### config.mk
export PLATFORM = ihp-sg13g2
export DESIGN_NAME = i2c_reg_target
export DESIGN_NICKNAME = d
export VERILOG_FILES = /design/src/rtl/i2c_reg_target.sv
export SDC_FILE = /design/constraint.sdc
export NUM_CORES = 1
export LEC_CHECK = 0
export ABC_AREA = 1
export BUFFER_PORTS_ARGS = -buffer_cell sg13g2_buf_1
export CAP_MARGIN = 40
export CORE_AREA = 22 22 196 199
export CTS_CLUSTER_DIAMETER = 60
export DETAILED_ROUTE_END_ITERATION = 10
export DIE_AREA = 0 0 218 221
export GPL_TIMING_DRIVEN = 0
export PLACE_DENSITY = 0.83
export SETUP_SLACK_MARGIN = 0.2
export SYNTH_ARGS = -nofsm -noshare
export SYNTH_HDL_FRONTEND = slang
export SYNTH_SLANG_ARGS = --single-unit
### constraint.sdc
create_clock -name clock -period 2.3 [get_ports clock]
set_input_delay 0.345 -clock clock [delete_from_list [all_inputs] [get_ports clock]]
set_output_delay 0.345 -clock clock [all_outputs]
set_load 0.1 [all_outputs]
### src/rtl/i2c_reg_target.sv
// i2c_reg_target: I2C target with a byte-wide register file, pointer
// auto-increment, burst read/write, repeated START and glitch-filtered pads.
// Register 0 is read-only and returns parallel_in when read.
module i2c_reg_target #(
   parameter int         REG_COUNT     = 20,
   parameter int         ADDR_SEL_BITS = 2,
   parameter logic [6:0] BASE_ADDR     = 7'h48,
   parameter int         FILTER_LEN    = 3,
   localparam int        PTR_W         = (REG_COUNT > 1) ? $clog2(REG_COUNT) : 1,
   localparam int        SEL_W         = (ADDR_SEL_BITS > 0) ? ADDR_SEL_BITS : 1
) (
   input  logic                   clock,
   input  logic                   reset,
   input  logic                   scl_in,
   input  logic                   sda_in,
   output logic                   sda_oe,
   input  logic [SEL_W-1:0]       addr_sel,
   input  logic [7:0]             parallel_in,
   output logic [8*REG_COUNT-1:0] registers_packed,
   output logic                   wr_strobe,
   output logic [PTR_W-1:0]       wr_index,
   output logic                   busy
);

   localparam int         CNT_W    = (FILTER_LEN > 1) ? $clog2(FILTER_LEN) : 1;
   localparam logic [6:0] SEL_MASK = 7'((1 << ADDR_SEL_BITS) - 1);

   typedef enum logic [3:0] {
      IDLE, ADDR, ADDR_ACK, PTR, PTR_ACK, WDATA, WDATA_ACK, RDATA, RDATA_ACK
   } state_t;

   // bit 0 carries SCL, bit 1 carries SDA through the conditioning path
   logic [1:0] syncA_q, syncB_q, filt_q, filt_d, filtPrev_q;

   state_t         state_q, state_d;
   logic [3:0]     bitCnt_q, bitCnt_d;
   logic [6:0]     rxShift_q, rxShift_d;
   logic [6:0]     txShift_q, txShift_d;
   logic [PTR_W-1:0] ptr_q, ptr_d, ptrNext;
   logic           sdaOe_q, sdaOe_d;
   logic           busy_q, busy_d;
   logic           rw_q, rw_d;
   logic           wrStrobe_q, wrStrobe_d;
   logic [PTR_W-1:0] wrIndex_q, wrIndex_d;
   logic           regWe;
   logic [7:0]     rxByte, loadByte;
   logic [6:0]     targetAddr;
   logic [7:0]     regs_q [REG_COUNT];

   logic sclF, sdaF, sclRise, sclFall, startCond, stopCond;

   // Two-flop synchronisers plus the filtered value and its one-clock history for edge detection.
   // Reset to the idle-bus level so leaving reset never fakes an edge.
   always_ff @(posedge clock or negedge reset) begin
      if (!reset) begin
         syncA_q    <= 2'b11;
         syncB_q    <= 2'b11;
         filt_q     <= 2'b11;
         filtPrev_q <= 2'b11;
      end else begin
         syncA_q    <= {sda_in, scl_in};
         syncB_q    <= syncA_q;
         filt_q     <= filt_d;
         filtPrev_q <= filt_q;
      end
   end

   for (genvar g = 0; g < 2; g++) begin : gFilt
      logic [CNT_W-1:0] cnt_q;

      // Count consecutive samples that disagree with the filtered value; any agreeing sample restarts the count.
      always_ff @(posedge clock or negedge reset) begin
         if (!reset) begin
            cnt_q <= '0;
         end else if (syncB_q[g] == filt_q[g] || cnt_q == CNT_W'(FILTER_LEN - 1)) begin
            cnt_q <= '0;
         end else begin
            cnt_q <= cnt_q + 1'b1;
         end
      end

      assign filt_d[g] = (syncB_q[g] != filt_q[g] && cnt_q == CNT_W'(FILTER_LEN - 1))
                         ? syncB_q[g] : filt_q[g];
   end

   assign sclF      = filt_q[0];
   assign sdaF      = filt_q[1];
   assign sclRise   = filt_q[0] & ~filtPrev_q[0];
   assign sclFall   = ~filt_q[0] & filtPrev_q[0];
   assign startCond = filtPrev_q[1] & ~sdaF & sclF & filtPrev_q[0];
   assign stopCond  = ~filtPrev_q[1] & sdaF & sclF & filtPrev_q[0];

   assign targetAddr = (BASE_ADDR & ~SEL_MASK) | (7'(addr_sel) & SEL_MASK);

   // State register and all per-transaction bookkeeping.
   always_ff @(posedge clock or negedge reset) begin
      if (!reset) begin
         state_q    <= IDLE;
         bitCnt_q   <= '0;
         rxShift_q  <= '0;
         txShift_q  <= '0;
         ptr_q      <= '0;
         sdaOe_q    <= 1'b0;
         busy_q     <= 1'b0;
         rw_q       <= 1'b0;
         wrStrobe_q <= 1'b0;
         wrIndex_q  <= '0;
      end else begin
         state_q    <= state_d;
         bitCnt_q   <= bitCnt_d;
         rxShift_q  <= rxShift_d;
         txShift_q  <= txShift_d;
         ptr_q      <= ptr_d;
         sdaOe_q    <= sdaOe_d;
         busy_q     <= busy_d;
         rw_q       <= rw_d;
         wrStrobe_q <= wrStrobe_d;
         wrIndex_q  <= wrIndex_d;
      end
   end

   // Register file; register 0 is never written so it stays at its reset value.
   always_ff @(posedge clock or negedge reset) begin
      if (!reset) begin
         for (int i = 0; i < REG_COUNT; i++) regs_q[i] <= '0;
      end else if (regWe) begin
         regs_q[ptr_q] <= rxByte;
      end
   end

   // Next-state logic: STOP beats START beats per-state bit handling.
   // Byte-level decisions happen on the 8th SCL rise; ACK slots are bounded by
   // the falls either side of the 9th rise (bitCnt 8 then 9).
   always_comb begin
      state_d    = state_q;
      bitCnt_d   = bitCnt_q;
      rxShift_d  = rxShift_q;
      txShift_d  = txShift_q;
      ptr_d      = ptr_q;
      sdaOe_d    = sdaOe_q;
      busy_d     = busy_q;
      rw_d       = rw_q;
      wrStrobe_d = 1'b0;
      wrIndex_d  = wrIndex_q;
      regWe      = 1'b0;
      rxByte     = {rxShift_q, sdaF};
      loadByte   = (ptr_q == '0) ? parallel_in : regs_q[ptr_q];
      ptrNext    = (ptr_q == PTR_W'(REG_COUNT - 1)) ? '0 : ptr_q + 1'b1;

      if (stopCond) begin
         state_d  = IDLE;
         sdaOe_d  = 1'b0;
         busy_d   = 1'b0;
         bitCnt_d = '0;
      end else if (startCond) begin
         state_d  = ADDR;
         sdaOe_d  = 1'b0;
         bitCnt_d = '0;
      end else begin
         case (state_q)
            ADDR, PTR, WDATA: begin
               if (sclRise) begin
                  rxShift_d = rxByte[6:0];
                  bitCnt_d  = bitCnt_q + 4'd1;
                  if (bitCnt_q == 4'd7) begin
                     if (state_q == ADDR) begin
                        if (rxByte[7:1] == targetAddr) begin
                           state_d = ADDR_ACK;
                           busy_d  = 1'b1;
                           rw_d    = rxByte[0];
                        end else begin
                           state_d  = IDLE;
                           busy_d   = 1'b0;
                           bitCnt_d = '0;
                        end
                     end else if (state_q == PTR) begin
                        if (int'(rxByte) < REG_COUNT) begin
                           ptr_d   = rxByte[PTR_W-1:0];
                           state_d = PTR_ACK;
                        end else begin
                           state_d  = IDLE;
                           busy_d   = 1'b0;
                           bitCnt_d = '0;
                        end
                     end else begin
                        if (ptr_q != '0) begin
                           regWe      = 1'b1;
                           wrStrobe_d = 1'b1;
                           wrIndex_d  = ptr_q;
                        end
                        ptr_d   = ptrNext;
                        state_d = WDATA_ACK;
                     end
                  end
               end
            end
            ADDR_ACK, PTR_ACK, WDATA_ACK: begin
               if (sclFall) begin
                  if (bitCnt_q == 4'd8) begin
                     sdaOe_d  = 1'b1;
                     bitCnt_d = 4'd9;
                  end else begin
                     sdaOe_d  = 1'b0;
                     bitCnt_d = '0;
                     if (state_q == ADDR_ACK && rw_q) begin
                        state_d   = RDATA;
                        txShift_d = loadByte[6:0];
                        sdaOe_d   = ~loadByte[7];
                     end else if (state_q == ADDR_ACK) begin
                        state_d = PTR;
                     end else begin
                        state_d = WDATA;
                     end
                  end
               end
            end
            RDATA: begin
               if (sclRise) begin
                  bitCnt_d = bitCnt_q + 4'd1;
               end else if (sclFall && bitCnt_q != '0) begin
                  if (bitCnt_q == 4'd8) begin
                     sdaOe_d = 1'b0;
                     state_d = RDATA_ACK;
                  end else begin
                     sdaOe_d   = ~txShift_q[6];
                     txShift_d = {txShift_q[5:0], 1'b0};
                  end
               end
            end
            RDATA_ACK: begin
               if (sclRise && bitCnt_q == 4'd8) begin
                  ptr_d = ptrNext;
                  if (sdaF) begin
                     state_d  = IDLE;
                     busy_d   = 1'b0;
                     bitCnt_d = '0;
                  end else begin
                     bitCnt_d = 4'd9;
                  end
               end else if (sclFall && bitCnt_q == 4'd9) begin
                  txShift_d = loadByte[6:0];
                  sdaOe_d   = ~loadByte[7];
                  bitCnt_d  = '0;
                  state_d   = RDATA;
               end
            end
            default: begin
               state_d = IDLE;
            end
         endcase
      end
   end

   for (genvar i = 0; i < REG_COUNT; i++) begin : gPack
      assign registers_packed[8*i +: 8] = regs_q[i];
   end

   assign sda_oe    = sdaOe_q;
   assign busy      = busy_q;
   assign wr_strobe = wrStrobe_q;
   assign wr_index  = wrIndex_q;

endmodule

# Word level (Yosys, flattened, before mapping)
# Cells that the tools add are included.
[word_totals]
register_bits = 208
latchBits = 0
mem_bits_rw = 0
rom_bits = 0
out_inout_bits = 168
n_memories = 0
[op_classes]
n_addsub = 4
multipliers = 0
div = 0
n_lt_le_gt_ge = 3
n_eq_ne = 51
shift = 0
muxes = 90
bitwise = 19
n_reduce_logical = 28
[ops]
columns = ["op", "n"]
rows = [
  ["$bwmux W160", 1],
  ["$mux W4", 28],
  ["$mux W7", 8],
  ["$ne A4 B4 Y1 const B", 12],
  ["$bmux W8 S5", 1],
  ["$demux W8 S5", 1],
  ["$mux W5", 7],
  ["$mux W8", 4],
  ["$pmux W4 S4", 2],
  ["$mux W1", 28],
  ["$ne A2 B2 Y1 const B", 12],
  ["$reduce_and A8 Y1", 3],
  ["$pmux W7 S3", 1],
  ["$eq A4 B3 Y1 const B", 5],
  ["$ne A3 B3 Y1 const B", 5],
  ["$eq A4 B4 Y1 const B", 3],
  ["$reduce_and A11 Y1", 1],
  ["$ne A5 B5 Y1 const B", 2],
  ["$not A1 Y1", 10],
  ["$pmux W5 S2", 1],
  ["$reduce_bool A5 Y1", 2],
  ["$mux W3", 3],
  ["$reduce_and A9 Y1", 1],
  ["$and A1 B1 Y1", 8],
  ["30 further kinds", 46],
]

# Longest topological paths before layout
# Gate-level depths: netlist of run 1.
[logic_depth]
word_depth = 12
ltp_mapped = 14

# Worst setup path after synthesis of run 1
# No wires, ideal clock.
[synth_path]
kind = "register to register"
from = "reg bitCnt_q[0]"
to = "reg regs_q (netlist bit registers_packed[46])"
setup_ns = 0.123
t_arrival_ns = 1.277
required_time_ns = 2.177
slack_ns = 0.900
stages_incl_launch_ff = 15
n_path_buf = 4
synth_period_minus_slack_ns = 1.400
path_cell_list = "dfrbpq_1 nand2_2 nor2_2 nand2_2 nor2_2 nand2_2 buf_8 nor2_2 buf_8 nand3_1 buf_4 nor2_2 buf_8 nor2_2 a21oi_2"
[synth_between]
elab_chain_cells = 6
[synth_rtl]
columns = ["item", "line", "text"]
rows = [
  ["start: declaration", "36", "logic [3:0] bitCnt_q, bitCnt_d;"],
  ["start signal: assignment", "110", "bitCnt_q <= bitCnt_d;"],
  ["$eq A4 B3 Y1", "165", "if (bitCnt_q == 4'd7) begin"],
  ["$mux W1", "165", ""],
  ["$mux W1", "162", "if (sclRise) begin"],
  ["$mux W1", "160", "case (state_q)"],
  ["$mux W1", "155", "end else if (startCond) begin"],
  ["$mux W1", "150", "if (stopCond) begin"],
  ["via regWe", "45", "logic regWe;"],
  ["end signal: indexed assignment", "127", "regs_q[ptr_q] <= rxByte;"],
  ["end: declaration", "48", "logic [7:0] regs_q [REG_COUNT];"],
]
# The timed path passes the listed nets, and every way through them passes these cells.
# A chain may end at the register's enable or synchronous reset.

# Final worst setup path of run 1
[layout_path]
from = "reg ptr_q[0]"
to = "reg regs_q (netlist bit registers_packed[102])"
[layout_between]
elab_chain_cells = 9
elab_cells_between_ends = 16
[layout_rtl]
columns = ["item", "line", "text"]
rows = [
  ["start: declaration", "39", "logic [PTR_W-1:0] ptr_q, ptr_d, ptrNext;"],
  ["start signal: assignment", "113", "ptr_q <= ptr_d;"],
  ["$reduce_bool A5 Y1", "186", "if (ptr_q != '0) begin"],
  ["$mux W1", "186", ""],
  ["$mux W1", "176", "end else if (state_q == PTR) begin"],
  ["$mux W1", "166", "if (state_q == ADDR) begin"],
  ["$mux W1", "165", ""],
  ["$mux W1", "162", ""],
  ["$mux W1", "160", ""],
  ["$mux W1", "155", ""],
  ["$mux W1", "150", ""],
  ["via regWe", "45", ""],
]
# The timed path passes the listed nets, and every way through them passes these cells.

==> run metrics, run 1 <==
Core Area 30200 sq um; Die W 218 microns; FF+latch count, synth 200; vias in the first global route 9426; initial antenna violation count 0; Inserted Clock Buffers 49; Skew-Pair Late Insertion Delay 0.38 ns; Mapped Cells between 1000 and 1500; design area 21700 sq um; failing checks fanout limit; drt first pass iters 5; FMAX about 490 MHz; IO Count 182; Synth top area share 0.542; layout cell share with drive strength beyond 1 0.106; endpoints failing setup 0; first-pass GRT wire length 72500 microns; hold_buf cts 0; Vert. Die Dim around 220 microns; worst-margin pin slew 0.484 ns; wire per inst 32.7 microns; Antenna Cells 0; Tmin final 2.02 ns; max-slew violation count 0; GP Congestion 0.565; grt total ovfl 0; hold_ws 0.0744 ns; Post-Route Setup TNS 0 ns; Clock transition at path regs 0.03 ns; slowest cell on the critical path dfrbpq_1; status complete, but fails checks; placed cell area 20000 sq um; Final ANT Viol Nets 0; mapped cell area ~18000 sq um; Vias 9865; Initial Util 0.599; final hold viol count 0; Tcrit/Tclk final 0.879; Slew headroom 0.807; die area around 48000 sq um; vias per cell around 6.5; CTS max path bufs 3; VDD IR-drop max around 0.0079 V; Clock Skews between 0.01 and 0.015 ns; Tot Pwr 0.0105 W; GRT Total Usage 0.136; Most common cell on crit path buf_2; hpwl dp 39000 microns; Area Overhead vs Synth 20.0%; max-fanout violation count 1; WS Path Type reg2reg; DRC viols 0; largest net degree at the start of global routing 17; Rows 46; CTS tree built; Yosys warnings 1; Post-Route WL roughly 50000 microns; input/output buffers 173; CTS H-tree depth 5; syn avg cell area 15.2 sq um; Yosys top cell by area dfrbpq_1; critical path capture point type register; leakage power roughly 660 nW; largest cells by area after synthesis dfrbpq_1, nand2_1, o21ai_1; Yosys cell types 30; Crit path largest cell delay 0.18 ns; tap cells 0; # clock sinks 200; P per Cell Area 484 nW/um^2; drt first-iter violations 753; final net count 1532; RSZ-0062 raised after global routing true; sequential share of the synthesized area 0.542; Root Buffer Master buf_8; worst path required time 2.53 ns; worst-path cell chain buf_4, buf_2, nor2_1, buf_2, nand2_2, inv_2, nor2_2, buf_8, buf_4, inv_8, nor2_2, nand2_2, buf_8, buf_2, o21ai_1; max_cap viols 0; critical path arrival 2.25 ns; crit path max fanout 8; Worst Hold Class in2reg; Setup crit start kind register
-- stage by stage --
step	utilization	std cells	setup WS [ns]
final	0.719	1524	0.279
after global routing	0.719	1524	0.175
after CTS	0.716	1520	0.206
after detailed placement	0.663	1457	-0.180
after global placement	0.642	1368	-2.87
after floorplan	-	1195	0.900
-- cell usage after synthesis --
master,instances
o21ai_1,155
tielo,1
a21oi_1,99
nand3b_1,3
nand3_1,25
nor2_2,20
a21oi_2,5
buf_4,9
a22oi_1,38
and2_1,2
buf_1,35
inv_1,76
a21o_1,1
inv_2,7
nor2_1,171
a221oi_1,1
inv_4,1
nor2b_1,10
nand2_1,248
nor4_1,1
dfrbpq_1,200
nor3_2,5
buf_8,10
inv_8,1
xnor2_1,3
nand2b_1,4
buf_2,23
nor3_1,19
mux2_1,1
nand2_2,14
-- path summary, 6_finish.rpt --
| kind | from | end | slack, ns | depth (start not counted) |
|---|---|---|---|---|
| max in group asynchronous | reset | registers_packed[121] | 1.06 | 5 |
| min in group asynchronous | reset | txShift_q[6] | 0.45 | 2 |
| worst min register to register | syncA_q[0] | syncB_q[0] | 0.19 | 0 |
| worst max register to register | ptr_q[0] | registers_packed[102] | 0.28 | 15 |
| worst min-delay path | scl_in | syncA_q[0] | 0.07 | 2 |
| worst max-delay path | ptr_q[0] | registers_packed[102] | 0.28 | 15 |
-- layout make-up --
| class | instances | area [sq um] |
|---|---|---|
| Clock buffer | 49 | 1500 |
| Clock inverter | 8 | 43.5 |
| Multi-Input combinational cell | 825 | 6980 |
| Fill cell | 1394 | 8490 |
| Sequential cell | 200 | 9800 |
| Timing Repair Buffer | 272 | 2020 |
| Buffer | 77 | 829 |
| Inverter | 85 | 494 |
| Tie cell | 8 | 58.1 |
-- where the power goes --
part | total [W] | internal, W | switching (W)
logic | 0.00220 | 0.000595 | 0.00161
registers | 0.00516 | 0.00506 | 0.0000945
clock network | 0.00315 | 0.00208 | 0.00107
-- kinds of logic after synthesis --
kind of cell    after synthesis  share of synthesized area
xor+xnor                      3                    0.00241
flops                       200                      0.542
buf+inv                     162                     0.0731
simple gates                522                      0.226
mux                           1                    0.00100
other cells                   1                   0.000401
compound gates              299                      0.156
-- cells in the final DEF (no fill, tap or decap) --
cell type	n
buf_4	12
inv_1	84
nor2b_1	10
mux2_1	1
o21ai_1	155
nor2_1	170
tielo	8
nand2_2	14
nand2b_1	4
a21oi_1	99
a21o_1	1
nand3b_1	3
dfrbpq_1	200
buf_1	292
buf_2	35
and2_1	2
nor2_2	21
nor4_1	1
nand2_1	248
nand3_1	25
nor3_1	18
buf_16	16
xnor2_1	3
nor3_2	6
inv_4	1
inv_8	1
a21oi_2	5
buf_8	43
a22oi_1	38
a221oi_1	1
inv_2	7
-- critical path: cells and delay by family, from the launching register on --
family | cells | cell delay, ns
flops | 1 | 0.18
buf+inv | 9 | 1.00
simple gates | 5 | 0.57
compound gates | 1 | 0.13
-- routing by layer --
metal | vias up | global-route usage | part of all wire | wire (microns)
Metal1 | 4698 | - | - | -
Metal2 | 4558 | 0.321 | 0.44 | 22000
Metal3 | 585 | 0.221 | 0.46 | 23100
Metal4 | 24 | 0.0147 | 0.091 | 4520
Metal5 | - | 0.000720 | 0.0054 | 270
-- state kept, by name, indices dropped and copies added, names as in the netlist --
| signal | count |
|---|---|
| bitCnt_q | 4 |
| busy | 1 |
| filtPrev_q | 2 |
| filt_q | 2 |
| gFilt.cnt_q | 4 |
| ptr_q | 5 |
| registers_packed | 152 |
| rw_q | 1 |
| rxShift_q | 7 |
| sda_oe | 1 |
| state_q | 4 |
| syncA_q | 2 |
| syncB_q | 2 |
| txShift_q | 7 |
| wr_index | 5 |
| wr_strobe | 1 |
-- timing repair --
| action | CTS | global route |
|---|---|---|
| setup buffers | 6 | 4 |
| pin swaps | 2 | 3 |
| setup endpoints to repair | 90 | 83 |
| gates resized for setup | 6 | 14 |
(Power assumes the default switching activity.)
==> run 2: changes to the inputs <==
--- a/config.mk
+++ b/config.mk
@@ -5,7 +5,6 @@
 export SDC_FILE = /design/constraint.sdc
 export NUM_CORES = 1
 export LEC_CHECK = 0
-export ABC_AREA = 1
 export BUFFER_PORTS_ARGS = -buffer_cell sg13g2_buf_1
 export CAP_MARGIN = 40
 export CORE_AREA = 22 22 196 199
==> run metrics, run 2 <==
status complete, but fails checks; failing checks fanout limit; CTS H-tree depth 5 (unchanged); Die W 218 microns (unchanged); area of the multi-input gates 7230 sq um (+3.6%); Synth top area share 0.542 (about the same); tap cells 0 (unchanged); grt total ovfl 0 (unchanged); Root Buffer Master buf_8; CTS max path bufs 3 (unchanged); Worst Hold Class in2reg; Yosys cell types 34 (+13%); hold_buf cts 0 (unchanged); most common cell after layout, fill and taps aside buf_1; syn avg cell area 20.9 sq um (+37%); mapped cell area 18100 sq um (about the same); Mapped Cells 867 (-27%); Tmin final 2.05 ns (+0.0334 ns); drt first-iter violations 750 (-0.40%); FMAX 487 MHz (-1.6%); max-fanout violation count 1 (unchanged); GP Congestion 0.569 (+0.71%); P per Cell Area 491 nW/um^2 (+1.5%); Slew headroom 0.775 (-0.0317); Antenna Cells 0 (unchanged); CTS tree built; Area Overhead vs Synth 20.3%; Main synth FF type dfrbpq_1; largest net degree at the start of global routing 17 (unchanged); crit path max fanout 8 (unchanged); largest cells by area after synthesis dfrbpq_1, mux2_1, mux4_1; WS Path Type reg2reg; critical path arrival 2.31 ns (+0.06 ns); critical path capture point type register; final hold viol count 0 (unchanged); Reg area 9800 sq um (unchanged); most frequent cells in the layout buf_1, dfrbpq_1, mux2_1; endpoints failing setup 0 (unchanged); Clock Skews 0.0187 ns (+0.00684 ns); die area 48200 sq um (unchanged); Inserted Clock Buffers 49 (unchanged); hold_ws 0.0706 ns (-0.00384 ns); worst-margin pin slew 0.564 ns (+0.0795 ns); Post-Route WL 48700 microns (-2.3%); Placed Instances 1141 (-22%); GRT Total Usage 0.134 (-0.00245); initial antenna violation count 0 (unchanged); Skew-Pair Late Insertion Delay 0.39 ns (about the same); Fillers 1248 (-10%); VDD IR-drop max 0.00775 V (-2.1%); Final ANT Viol Nets 0 (unchanged); Yosys warnings 1 (unchanged); max reg flops 152 (unchanged); vias in the first global route 8523 (-9.6%); Vias 8555 (-13%); top post-synthesis cells by count dfrbpq_1, mux2_1, o21ai_1; layout cell share with drive strength beyond 1 0.0952 (-0.0104); worst path required time 2.55 ns (+0.02 ns); drt first pass iters 5 (unchanged); Yosys top cell by area dfrbpq_1; Core Area 30200 sq um (unchanged); # clock sinks 200 (unchanged); Setup crit start kind register; final net count 1216 (-21%); Clock transition at path regs 0.03 ns (about the same); wire per inst 40.3 microns (+23%); leakage power 693 nW (+4.4%); hpwl dp 37100 microns (-5.1%); input/output buffers 173 (unchanged); IO Count 182 (unchanged); vias per cell 7.08 (+9.4%); DRC viols 0 (unchanged); top-count cell post-synth dfrbpq_1; Rows 46 (unchanged); Post-Layout Cell Count 1208 (-21%); Tcrit/Tclk final 0.893 (+0.0145); Initial Util 0.598 (about the same); RSZ-0062 raised after global routing false; sequential share of the synthesized area 0.542 (about the same); FF+latch count, synth 200 (unchanged); first-pass GRT wire length 69600 microns (-3.9%); max_cap viols 0 (unchanged); max-slew violation count 0 (unchanged); Vert. Die Dim 221 microns (unchanged)
==> run 2: cell type report <==
type	count	area share
buffer	95	0.0429
clock buffer	49	0.0692
clock inverter	8	0.00200
inverter	22	0.00551
multi-input combinational	549	0.332
sequential	200	0.451
tie	8	0.00267
timing repair buffer	277	0.0946
==> run 2: worst max-delay path, stage by stage, from the launching register on <==
cell and delay [ns]:
dfrbpq_1 0.18, buf_2 0.12, buf_2 0.20, buf_2 0.16, buf_2 0.18, and2_1 0.13
buf_1 0.18, nand3_1 0.26, buf_4 0.15, buf_1 0.18, mux2_1 0.18
==> run 2: cell families after synthesis <==
family / synth area share
AND/OR/NAND/NOR: 0.111
buffers and inverters: 0.0582
AO/OA/AOI/OAI: 0.0828
multiplexers: 0.202
flip-flops: 0.542
XOR/XNOR: 0.00401
other: 0.000401
==> run 2: final timing paths <==
path / startpoint / endpoint / slack, ns / cells past startpoint
worst max register to register: ptr_q[1] / registers_packed[126] / 0.25 / 10
min in group asynchronous: reset / txShift_q[4] / 0.50 / 3
worst min-delay path: scl_in / syncA_q[0] / 0.07 / 2
max in group asynchronous: reset / registers_packed[136] / 0.94 / 6
worst max-delay path: ptr_q[1] / registers_packed[126] / 0.25 / 10
worst min register to register: syncA_q[1] / syncB_q[1] / 0.19 / 0
==> run 2: metrics by stage <==
step | setup slack [ns] | utilization | area [sq um] | setup TNS [ns] | power [W]
after floorplan | 0.888 | - | 18100 | 0 | 0.00682
after global placement | -2.79 | 0.642 | 19400 | -549.35 | 0.00737
after detailed placement | -0.290 | 0.664 | 20100 | -2.89 | 0.00748
after CTS | 0.194 | 0.716 | 21600 | 0 | 0.0106
after global routing | 0.191 | 0.720 | 21700 | 0 | 0.0110
final | 0.246 | 0.720 | 21700 | 0 | 0.0107
==> run 2: power breakdown <==
part | internal [W] | switching (W) | total [W]
sequential | 0.00505 | 0.0000734 | 0.00512
clock | 0.00208 | 0.00109 | 0.00317
combinational | 0.00104 | 0.00135 | 0.00239
==> run 2: timing repair <==
item / in CTS / in global routing
endpoints found under the hold margin: 0 / 0
gates resized for setup: 8 / 10
pin swaps: 2 / 6
setup endpoints to repair: 45 / 87
setup buffers: 2 / 8
cloned: 0 / 0
==> run 2: routing by layer <==
metal,routed length [microns],GRT usage
Metal2,22100,0.312
Metal3,22400,0.218
Metal4,3810,0.0146
Metal5,364,0.00194
==> run 3: changes to the inputs <==
--- a/config.mk
+++ b/config.mk
@@ -7,10 +7,10 @@
 export LEC_CHECK = 0
 export BUFFER_PORTS_ARGS = -buffer_cell sg13g2_buf_1
 export CAP_MARGIN = 40
-export CORE_AREA = 22 22 196 199
+export CORE_AREA = 25 25 249 163
 export CTS_CLUSTER_DIAMETER = 60
 export DETAILED_ROUTE_END_ITERATION = 10
-export DIE_AREA = 0 0 218 221
+export DIE_AREA = 0 0 274 188
 export GPL_TIMING_DRIVEN = 0
 export PLACE_DENSITY = 0.83
 export SETUP_SLACK_MARGIN = 0.2
==> run metrics, run 3 (synthesis gave the netlist of run 2 again) <==
status complete, but fails checks; failing checks fanout limit; Setup WS pre-CTS -0.272 ns (+0.0181 ns); critical path arrival 2.27 ns (-0.04 ns); Post-Route WL 50500 microns (+3.7%); vias in the first global route 8567 (+0.52%); worst path required time 2.56 ns (about the same); # clock sinks 200 (unchanged); placed cell area 20100 sq um (about the same); design area 21700 sq um (about the same); Worst Hold Class in2reg; worst setup margin 0.288 ns (+0.0420 ns); DRC viols 0 (unchanged); Core Area 30400 sq um (+0.53%); Setup crit start kind register; WS Path Type reg2reg; drt first-iter violations 816 (+8.8%); endpoints failing setup 0 (unchanged); GRT Total Usage 0.125 (-0.00828); grt total ovfl 0 (unchanged); Root Buffer Master buf_8; Rows 36 (-22%); max-fanout violation count 1 (unchanged); initial antenna violation count 0 (unchanged); Antenna Cells 0 (unchanged); CTS max path bufs 3 (unchanged); input/output buffers 173 (unchanged); CTS H-tree depth 5 (unchanged); GP Congestion 0.551 (-3.3%); Tcrit/Tclk final 0.875 (-0.0183); CTS tree built; Slew headroom 0.790 (+0.0145); wire per inst 42.0 microns (+4.3%); RSZ-0062 raised after global routing false; FMAX 497 MHz (+2.1%); worst reg-to-reg path cell count 10 (unchanged); tap cells 0 (unchanged); most common cell after layout, fill and taps aside buf_1; Final ANT Viol Nets 0 (unchanged); Tmin final 2.01 ns (-0.0420 ns); final net count 1210 (-0.49%); Initial Util 0.595 (-0.00315); die area 51500 sq um (+6.9%); P per Cell Area 494 nW/um^2 (+0.67%); max_cap viols 0 (unchanged); drt first pass iters 5 (unchanged); Area Overhead vs Synth 20.2% (about the same); VDD IR-drop max 0.00543 V (-30%); IO Count 182 (unchanged); most frequent cells in the layout buf_1, dfrbpq_1, mux2_1; Skew-Pair Late Insertion Delay 0.38 ns (about the same); crit path max fanout 8 (unchanged); reg2reg setup slack 0.29 ns (+0.04 ns); critical path capture point type register; vias per cell 7.09 (about the same); largest net degree at the start of global routing 17 (unchanged); Placed Instances 1140 (-0.088%); worst-margin pin slew 0.528 ns (-0.0363 ns); Clock Skews 0.00777 ns (-0.0109 ns); Min-Delay Path Depth 2 (unchanged); layout cell share with drive strength beyond 1 0.0948 (-0.000357); max reg flops 152 (unchanged); Die W 274 microns (+26%); Inserted Clock Buffers 49 (unchanged); leakage power 712 nW (+2.6%); Vert. Die Dim 188 microns (-15%); Clock transition at path regs 0.03 ns (about the same); max-slew violation count 0 (unchanged); Vias 8519 (-0.42%); final hold viol count 0 (unchanged); hpwl dp 39100 microns (+5.6%); first-pass GRT wire length 72600 microns (+4.3%); Post-Layout Cell Count 1202 (-0.50%)
run 3: worst paths after layout:
kind                             from                     to
min                            scl_in             syncA_q[0]
max in group asynchronous       reset  registers_packed[116]
min reg2reg                syncA_q[1]             syncB_q[1]
max reg2reg                  ptr_q[1]  registers_packed[156]
min in group asynchronous       reset                 sda_oe
max                          ptr_q[1]  registers_packed[156]
run 3: metal layers:
metal | track usage | wire length [microns]
Metal5 | 0.00210 | 345
Metal4 | 0.00347 | 2690
Metal3 | 0.224 | 24900
Metal2 | 0.276 | 22600
run 3: cell type report:
class                           instances  area (sq um)
Timing Repair Buffer                  271          2030
Inverter                               22           120
Sequential cell                       200          9800
Multi-Input combinational cell        549          7240
Clock inverter                          8          43.5
Tie cell                                8          58.1
Buffer                                 95           933
Clock buffer                           49          1500
Fill cell                            1227          8640
run 3: per-stage QoR:
stage / util / hold slack (ns) / setup TNS (ns) / total power, W
after floorplan: - / 0.184 / 0 / 0.00682
after global placement: 0.638 / 0.185 / -571.28 / 0.00738
after detailed placement: 0.660 / 0.184 / -2.31 / 0.00750
after CTS: 0.713 / 0.0632 / 0 / 0.0106
after global routing: 0.715 / 0.0557 / 0 / 0.0110
final: 0.715 / 0.0781 / 0 / 0.0107
run 3: timing repair:
item | 4_1_cts | 5_1_grt
pin swaps | 1 | 5
setup buffers | 0 | 5
hold buffers | 0 | 0
gates cloned | 0 | 0
endpoints found under the setup margin | 65 | 47
resized for setup | 15 | 3
run 3: where the power goes:
part           switching (W)  internal (W)
Combinational        0.00139       0.00105
Clock                0.00112       0.00208
Sequential         0.0000671       0.00504
run 3: critical path, stage by stage (launching register included):
cell,delay [ns]
dfrbpq_1,0.18
buf_2,0.12
buf_4,0.18
buf_2,0.15
buf_4,0.18
buf_2,0.17
buf_4,0.18
nand4_1,0.19
buf_2,0.19
buf_1,0.19
mux2_1,0.17
